<file path="src/rtl/sdr_pkg.sv">
`default_nettype none
// ============================================================================
//  Module   : sdr_pkg
//  Brief    : Shared SDR constants: default widths, CORDIC arctangent table,
//             CORDIC gain and half-turn phase constant.
//  Revision : 1.0
// ============================================================================
package sdr_pkg;

    localparam int DATA_W_DEF  = 16;
    localparam int PHASE_W_DEF = 32;

    localparam logic [31:0] PHASE_HALF = 32'h8000_0000;

    // CORDIC gain K ~= 1.646760 as unsigned Q16.16
    localparam int CORDIC_K_Q16 = 107922;

    // round(atan(2^-i) / (2*pi) * 2^32)
    localparam logic [31:0] ATAN_LUT [0:31] = '{
        32'h2000_0000, 32'h12E4_051E, 32'h09FB_385B, 32'h0511_11D4,
        32'h028B_0D43, 32'h0145_D7E1, 32'h00A2_F61E, 32'h0051_7C55,
        32'h0028_BE53, 32'h0014_5F2F, 32'h000A_2F98, 32'h0005_17CC,
        32'h0002_8BE6, 32'h0001_45F3, 32'h0000_A2FA, 32'h0000_517D,
        32'h0000_28BE, 32'h0000_145F, 32'h0000_0A30, 32'h0000_0518,
        32'h0000_028C, 32'h0000_0146, 32'h0000_00A3, 32'h0000_0051,
        32'h0000_0029, 32'h0000_0014, 32'h0000_000A, 32'h0000_0005,
        32'h0000_0003, 32'h0000_0001, 32'h0000_0001, 32'h0000_0000
    };

    function automatic logic [31:0] atan_entry(input int i);
        return (i >= 0 && i < 32) ? ATAN_LUT[i] : 32'h0000_0000;
    endfunction

endpackage : sdr_pkg
`default_nettype wire

</file>
<file path="src/rtl/cordic_vec_if.sv">
`default_nettype none
// ============================================================================
//  Module   : cordic_vec_if
//  Brief    : Sample-in / phase-magnitude-frequency-out bundle of cordic_vec.
//  Revision : 1.0
// ============================================================================
interface cordic_vec_if #(
    parameter int DATA_W  = 16,
    parameter int PHASE_W = 32
);
    logic                      valid_i;
    logic signed [DATA_W-1:0]  cos_i;
    logic signed [DATA_W-1:0]  sin_i;
    logic                      valid_o;
    logic [PHASE_W-1:0]        phase_o;
    logic [DATA_W:0]           mag_o;
    logic [PHASE_W-1:0]        freq_o;
    logic                      freq_valid_o;

    modport master (
        output valid_i, cos_i, sin_i,
        input  valid_o, phase_o, mag_o, freq_o, freq_valid_o
    );

    modport slave (
        input  valid_i, cos_i, sin_i,
        output valid_o, phase_o, mag_o, freq_o, freq_valid_o
    );
endinterface : cordic_vec_if
`default_nettype wire

</file>
<file path="src/rtl/cordic_vec_stage.sv">
`default_nettype none
// ============================================================================
//  Module   : cordic_vec_stage
//  Brief    : One registered vectoring micro-rotation driving y toward zero.
//  Revision : 1.0
// ============================================================================
module cordic_vec_stage
    import sdr_pkg::*;
#(
    parameter int I       = 0,
    parameter int DATA_W  = DATA_W_DEF,
    parameter int PHASE_W = PHASE_W_DEF
) (
    input  wire logic                      clk,
    input  wire logic signed [DATA_W+2:0]  i_x,
    input  wire logic signed [DATA_W+2:0]  i_y,
    input  wire logic [PHASE_W-1:0]        i_z,
    input  wire logic                      i_zero,
    output logic signed [DATA_W+2:0]       o_x,
    output logic signed [DATA_W+2:0]       o_y,
    output logic [PHASE_W-1:0]             o_z,
    output logic                           o_zero
);

    localparam logic [31:0]        c_angle_full = atan_entry(I);
    localparam logic [PHASE_W-1:0] c_angle      = c_angle_full[31 -: PHASE_W];

    logic signed [DATA_W+2:0] w_x_sh;
    logic signed [DATA_W+2:0] w_y_sh;
    logic signed [DATA_W+2:0] r_x;
    logic signed [DATA_W+2:0] r_y;
    logic [PHASE_W-1:0]       r_z;
    logic                     r_zero;

    assign w_x_sh = i_x >>> I;
    assign w_y_sh = i_y >>> I;

    // Rotate toward the x axis; z accumulates the angle travelled
    always_ff @(posedge clk) begin
        if (i_y[DATA_W+2]) begin
            r_x <= i_x - w_y_sh;
            r_y <= i_y + w_x_sh;
            r_z <= i_z - c_angle;
        end else begin
            r_x <= i_x + w_y_sh;
            r_y <= i_y - w_x_sh;
            r_z <= i_z + c_angle;
        end
        r_zero <= i_zero;
    end

    assign o_x    = r_x;
    assign o_y    = r_y;
    assign o_z    = r_z;
    assign o_zero = r_zero;

endmodule : cordic_vec_stage
`default_nettype wire

</file>
<file path="src/rtl/cordic_vec.sv">
`default_nettype none
// ============================================================================
//  Module   : cordic_vec
//  Brief    : Pipelined vectoring CORDIC returning phase (turns), magnitude
//             and phase increment between consecutive valid samples.
//  Revision : 1.0
// ============================================================================
module cordic_vec
    import sdr_pkg::*;
#(
    parameter int DATA_W  = DATA_W_DEF,
    parameter int PHASE_W = PHASE_W_DEF,
    parameter int STAGES  = 16
) (
    input  wire logic    clk_i,
    input  wire logic    rst_i,
    cordic_vec_if.slave  bus
);

    localparam int                 c_xw   = DATA_W + 3;
    localparam logic [PHASE_W-1:0] c_half = {1'b1, {(PHASE_W-1){1'b0}}};

    logic signed [c_xw-1:0] w_cos_ext;
    logic signed [c_xw-1:0] w_sin_ext;
    logic signed [c_xw-1:0] r_pre_x;
    logic signed [c_xw-1:0] r_pre_y;
    logic [PHASE_W-1:0]     r_pre_z;
    logic                   r_pre_zero;

    logic signed [c_xw-1:0] w_x    [0:STAGES];
    logic signed [c_xw-1:0] w_y    [0:STAGES];
    logic [PHASE_W-1:0]     w_z    [0:STAGES];
    logic                   w_zero [0:STAGES];

    logic [STAGES:0]        r_valid_sr;
    logic [PHASE_W-1:0]     w_phase_new;
    logic [PHASE_W-1:0]     w_freq_new;
    logic [PHASE_W-1:0]     r_last_phase;
    logic                   r_have_prev;
    logic                   r_valid_o;
    logic [PHASE_W-1:0]     r_phase_o;
    logic [DATA_W:0]        r_mag_o;
    logic [PHASE_W-1:0]     r_freq_o;
    logic                   r_freq_valid_o;

    // Three guard bits keep -(-2^(DATA_W-1)) and the CORDIC gain in range
    assign w_cos_ext = {{3{bus.cos_i[DATA_W-1]}}, bus.cos_i};
    assign w_sin_ext = {{3{bus.sin_i[DATA_W-1]}}, bus.sin_i};

    always_ff @(posedge clk_i) begin
        if (bus.cos_i[DATA_W-1]) begin
            r_pre_x <= -w_cos_ext;
            r_pre_y <= -w_sin_ext;
            r_pre_z <= c_half;
        end else begin
            r_pre_x <= w_cos_ext;
            r_pre_y <= w_sin_ext;
            r_pre_z <= '0;
        end
        r_pre_zero <= (bus.cos_i == '0) && (bus.sin_i == '0);
    end

    assign w_x[0]    = r_pre_x;
    assign w_y[0]    = r_pre_y;
    assign w_z[0]    = r_pre_z;
    assign w_zero[0] = r_pre_zero;

    generate
        for (genvar gi = 0; gi < STAGES; gi++) begin : g_stage
            cordic_vec_stage #(
                .I       (gi),
                .DATA_W  (DATA_W),
                .PHASE_W (PHASE_W)
            ) u_stage (
                .clk    (clk_i),
                .i_x    (w_x[gi]),
                .i_y    (w_y[gi]),
                .i_z    (w_z[gi]),
                .i_zero (w_zero[gi]),
                .o_x    (w_x[gi+1]),
                .o_y    (w_y[gi+1]),
                .o_z    (w_z[gi+1]),
                .o_zero (w_zero[gi+1])
            );
        end
    endgenerate

    // Bit k tracks the sample held in pipeline register k (0 = pre-rotation)
    always_ff @(posedge clk_i) begin
        if (!rst_i) begin
            r_valid_sr <= '0;
        end else begin
            r_valid_sr <= {r_valid_sr[STAGES-1:0], bus.valid_i};
        end
    end

    assign w_phase_new = w_zero[STAGES] ? '0 : w_z[STAGES];
    assign w_freq_new  = w_phase_new - r_last_phase;

    // Only valid outputs advance the frequency reference, so gaps are spanned
    always_ff @(posedge clk_i) begin
        if (!rst_i) begin
            r_valid_o      <= 1'b0;
            r_phase_o      <= '0;
            r_mag_o        <= '0;
            r_freq_o       <= '0;
            r_freq_valid_o <= 1'b0;
            r_last_phase   <= '0;
            r_have_prev    <= 1'b0;
        end else begin
            r_valid_o      <= r_valid_sr[STAGES];
            r_phase_o      <= w_phase_new;
            r_mag_o        <= w_x[STAGES][DATA_W:0];
            r_freq_o       <= w_freq_new;
            r_freq_valid_o <= r_valid_sr[STAGES] & r_have_prev;
            if (r_valid_sr[STAGES]) begin
                r_last_phase <= w_phase_new;
                r_have_prev  <= 1'b1;
            end
        end
    end

    assign bus.valid_o      = r_valid_o;
    assign bus.phase_o      = r_phase_o;
    assign bus.mag_o        = r_mag_o;
    assign bus.freq_o       = r_freq_o;
    assign bus.freq_valid_o = r_freq_valid_o;

endmodule : cordic_vec
`default_nettype wire
</file>
<file path="src/flat_wrapper.sv">
// flat-port wrapper written by rule: the top's interface ports become plain ports
module cordic_vec_flat import sdr_pkg::*;
#(
    parameter int DATA_W  = DATA_W_DEF,
    parameter int PHASE_W = PHASE_W_DEF,
    parameter int STAGES  = 16
)
  (clk_i, rst_i, bus_valid_i, bus_cos_i, bus_sin_i, bus_valid_o, bus_phase_o, bus_mag_o, bus_freq_o, bus_freq_valid_o);
  cordic_vec_if #(.DATA_W(DATA_W), .PHASE_W(PHASE_W)) bus_i ();
  input  wire logic clk_i;
  input  wire logic rst_i;
  input wire logic [$bits(bus_i.valid_i)-1:0] bus_valid_i;
  input wire logic [$bits(bus_i.cos_i)-1:0] bus_cos_i;
  input wire logic [$bits(bus_i.sin_i)-1:0] bus_sin_i;
  output wire logic [$bits(bus_i.valid_o)-1:0] bus_valid_o;
  output wire logic [$bits(bus_i.phase_o)-1:0] bus_phase_o;
  output wire logic [$bits(bus_i.mag_o)-1:0] bus_mag_o;
  output wire logic [$bits(bus_i.freq_o)-1:0] bus_freq_o;
  output wire logic [$bits(bus_i.freq_valid_o)-1:0] bus_freq_valid_o;
  assign bus_i.valid_i = bus_valid_i;
  assign bus_i.cos_i = bus_cos_i;
  assign bus_i.sin_i = bus_sin_i;
  assign bus_valid_o = bus_i.valid_o;
  assign bus_phase_o = bus_i.phase_o;
  assign bus_mag_o = bus_i.mag_o;
  assign bus_freq_o = bus_i.freq_o;
  assign bus_freq_valid_o = bus_i.freq_valid_o;
  cordic_vec #(.DATA_W(DATA_W), .PHASE_W(PHASE_W), .STAGES(STAGES)) u_core (.clk_i(clk_i), .rst_i(rst_i), .bus(bus_i));
endmodule
</file>
<file path="config.mk">
export PLATFORM = asap7
export DESIGN_NAME = cordic_vec_flat
export DESIGN_NICKNAME = d
export VERILOG_FILES = /design/src/rtl/sdr_pkg.sv /design/src/rtl/cordic_vec_if.sv /design/src/rtl/cordic_vec_stage.sv /design/src/rtl/cordic_vec.sv /design/src/flat_wrapper.sv
export SDC_FILE = /design/constraint.sdc
export NUM_CORES = 2
export LEC_CHECK = 0
export ABC_CLOCK_PERIOD_IN_PS = 1400
export BUFFER_PORTS_ARGS = -buffer_cell BUFx2_ASAP7_75t_R
export CORE_MARGIN = 2.5
export CORE_UTILIZATION = 55
export CORNER = TC
export CTS_BUF_LIST = BUFx8_ASAP7_75t_R
export CTS_CLUSTER_SIZE = 14
export DETAILED_ROUTE_END_ITERATION = 10
export PLACE_DENSITY_LB_ADDON = 0.08
export SLEW_MARGIN = 0
export SYNTH_ARGS = -nofsm -noshare
export SYNTH_HDL_FRONTEND = slang
export SYNTH_SLANG_ARGS = --single-unit
</file>
<file path="constraint.sdc">
# times in ps, capacitances in fF
create_clock -name clk_i -period 1400 [get_ports clk_i]
set_input_delay 210 -clock clk_i [delete_from_list [all_inputs] [get_ports clk_i]]
set_output_delay 210 -clock clk_i [all_outputs]
set_load 0.5 [all_outputs]
</file>
==> metrics <==
outcome=completed; Buf/Inv on CP=3; hold_buf cts=0; dpl hpwl=17140 um; CTS root buffer=BUFx8; Slowest cell on crit path=DFFHQNx2; nets=9331; share of cells above drive strength 1=0.4429; skew final=9.421 ps; Max Freq=1.449 GHz; fin. max-slew vios=0; Post-CTS Setup Bufs=0; initial core utilization=0.5543; R2R Path Start=u_core.g_stage[11].u_stage.o_y[18]; CTS tree=done; Vias=77610; hold path cells=1; post-route ant nets=0; Inserted Diodes=0; H-tree Lvls=4; Max-cap violations=0; Syn Std Cell Area=1257 um2; DIE HEIGHT=52.81 um; critical path arrival=789 ps; vias in the first global route=71940; unrepaired setup endpoints after global routing=no; slowest stage delay, CP=111 ps; min-delay src=u_core.g_stage[9].u_stage.o_zero; # rows=176; Syn Inst Count=9579; top cells by area in the synthesized netlist=DFFHQNx1 27%, XNOR2x2 17%, XOR2x2 6.3%; Yosys top cell area share=0.2716; fin crit period=690.1 ps; P&R area growth vs syn=1.224%; DIE WIDTH=52.81 um; worst reg2reg endpoint=u_core.g_stage[12].u_stage.o_z[27]; r2r setup slk=710 ps; Reg2Reg Depth=14; CTS Buffer Depth=3; Startpoint Class=flip-flop; iteration-0 DRC count of the detailed router=2080; Max FO, Critical Path=29; first-pass GRT wire length=35300 um; Hold Path End=u_core.g_stage[10].u_stage.o_zero; crit-path cells=INVx2 > BUFx3 > FAx1 > INVx1 > OA211x2 > AOI21x1 > AO31x2 > AOI221x1 > AO222x2 > AO221x1 > OR5x1 > OA211x2 > OA22x2 > XNOR2x2; total track usage=0.09268; WL final=22250 um; Setup CP Type=flip-flop to flip-flop; CTS buffer count=151; core area=2268 um2; Syn. warnings=1; Synth cell types=53; residual overflow from global routing=0; top-count cell post-synth=XNOR2x2; Post-synth top cells=1314 x XNOR2x2, 1171 x DFFHQNx1, 735 x AO21x1, 712 x INVx1, 635 x BUFx2; register area share after synthesis=0.2716; final routed DRC violation total=0; Worst-Margin Slew=233.7 ps; clock sinks=1171; final hold violation count=0; Synth async-reset ratio=0; post-DR wirelength/cell=2.273 um; Setup TNS=0 ps; worst-skew pair later-pin latency=113 ps; syn avg cell area=0.1313 um2; prevailing post-synth register cell=DFFHQNx1; final period utilization=0.4929; Clock Pin Slew Worst Setup and Hold Paths=14 ps; CP required=1499 ps; routed vias/inst=7.927; Final Setup Violations=0; Crit path max-delay family=compound AO/OA/AOI/OAI gates; port buffer count=115; Yosys reg bits=1171; Synth area leader=DFFHQNx1; DR pass1 iterations=4; Max-slew headroom=0.2698; post-CTS sizing=0; cell repeated most along the worst path=OA211x2; register area=341.7 um2; area of the die=2789 um2; area of the multi-input gates=835.4 um2; largest net degree at the start of global routing=71; GPL Wtd Cong=0.5750; worst hold path type=flip-flop to flip-flop; io pins=118; CP endpoint kind=flip-flop; fill count=11510
==> layout make-up <==
class,instances,share of cell area
inverters,714,0.02467
multi-input cells,7035,0.6564
repair buffers,152,0.009222
clock inverters,82,0.004651
well taps,441,0.01010
flip-flops and latches,1171,0.2685
tie cells,3,0.0001031
clock buffers,192,0.02640
==> layer usage <==
layer	GRT usage	up-vias	wire length, um	share of wire
M7	0	-	0	0
M6	0	0	0	0
M5	0.01630	0	537	0.024
M4	0.01455	404	1022	0.046
M3	0.2120	2494	12130	0.55
M2	0.2007	42910	8561	0.38
M1	-	31800	-	-
==> sequential cells by signal, indices dropped and copies added, names as in the netlist <==
register	count
u_core.r_pre_zero	1
u_core.r_pre_x	17
u_core.r_pre_z	1
u_core.bus.valid_o	1
u_core.bus.freq_o	31
u_core.r_valid_sr	17
u_core.bus.mag_o	17
u_core.r_have_prev	1
u_core.r_pre_y	17
u_core.bus.freq_valid_o	1
u_core.r_last_phase	31
u_core.g_stage.u_stage.o_y	269
u_core.g_stage.u_stage.o_zero	16
u_core.g_stage.u_stage.o_x	300
u_core.g_stage.u_stage.o_z	420
u_core.bus.phase_o	31
==> logic make-up (layout without fill, tap and decap cells) <==
| group | Yosys count | count (layout) | share of synthesized area |
|---|---|---|---|
| flip-flops | 1171 | 1171 | 0.2716 |
| adder cells (fa/ha/maj) | 392 | 392 | 0.04490 |
| AND/OR/NAND/NOR | 2746 | 2746 | 0.2045 |
| other | 1 | 3 | 0.00003479 |
| XOR/XNOR | 1809 | 1809 | 0.2308 |
| buffers and inverters | 1372 | 1140 | 0.06393 |
| AO/OA/AOI/OAI | 2088 | 2088 | 0.1842 |
==> worst register-to-register path: cells and delay by family (launching register included) <==
kind | cells | stage delay [ps]
AO/OA/AOI/OAI | 8 | 273
XOR/XNOR | 1 | 29
adder cells (fa/ha/maj) | 1 | 72
buffers and inverters | 3 | 147
flip-flops | 1 | 111
AND/OR/NAND/NOR | 1 | 48
==> cell usage in the layout (no fill, tap or decap), drive strengths merged, types with 13 or more instances in the layout <==
cell	n
OR3	339
FA	68
OA21	575
OR2	305
AO211	13
AND2	419
AO21	736
INV	792
NOR3	36
OA211	122
OR4	168
DFFHQN	1171
NAND2	358
OAI22	17
AOI211	13
AO22	72
OA31	35
AO32	90
OR5	78
XNOR2	1319
AND3	338
OAI21	115
AO221	58
AOI21	102
MAJ	324
AND4	194
XOR2	490
AO31	35
AND5	84
OA22	42
BUF	344
NOR2	391
NAND3	36
==> worst max path at each step <==
stage                                       startpoint                                  to  depth (start not counted)  slack (ps)
finish              u_core.g_stage[11].u_stage.o_y[18]  u_core.g_stage[12].u_stage.o_z[27]                         14         710
global route        u_core.g_stage[11].u_stage.o_y[18]  u_core.g_stage[12].u_stage.o_z[31]                         14         688
CTS                 u_core.g_stage[11].u_stage.o_y[18]  u_core.g_stage[12].u_stage.o_z[27]                         14         714
detailed placement  u_core.g_stage[11].u_stage.o_y[18]  u_core.g_stage[12].u_stage.o_z[31]                         14         712
global placement    u_core.g_stage[11].u_stage.o_y[18]  u_core.g_stage[12].u_stage.o_z[31]                         14         710
floorplan            u_core.g_stage[3].u_stage.o_y[18]   u_core.g_stage[4].u_stage.o_x[15]                         19         685
==> per-stage QoR <==
stage	cells	utilization	hold slack, ps	area (um2)	setup WS (ps)
final	9790	0.5610	36.58	1273	709.9
after global routing	9790	0.5610	38.81	1273	688.1
after CTS	9790	0.5610	35.73	1273	713.6
after detailed placement	9516	0.5436	38.79	1233	711.5
after global placement	9516	0.5436	38.66	1233	709.6
after floorplan	9581	-	38.79	1257	685.5
Power is not shown: default switching activity piles up to over one toggle a cycle in this logic, so the estimate is an artifact.
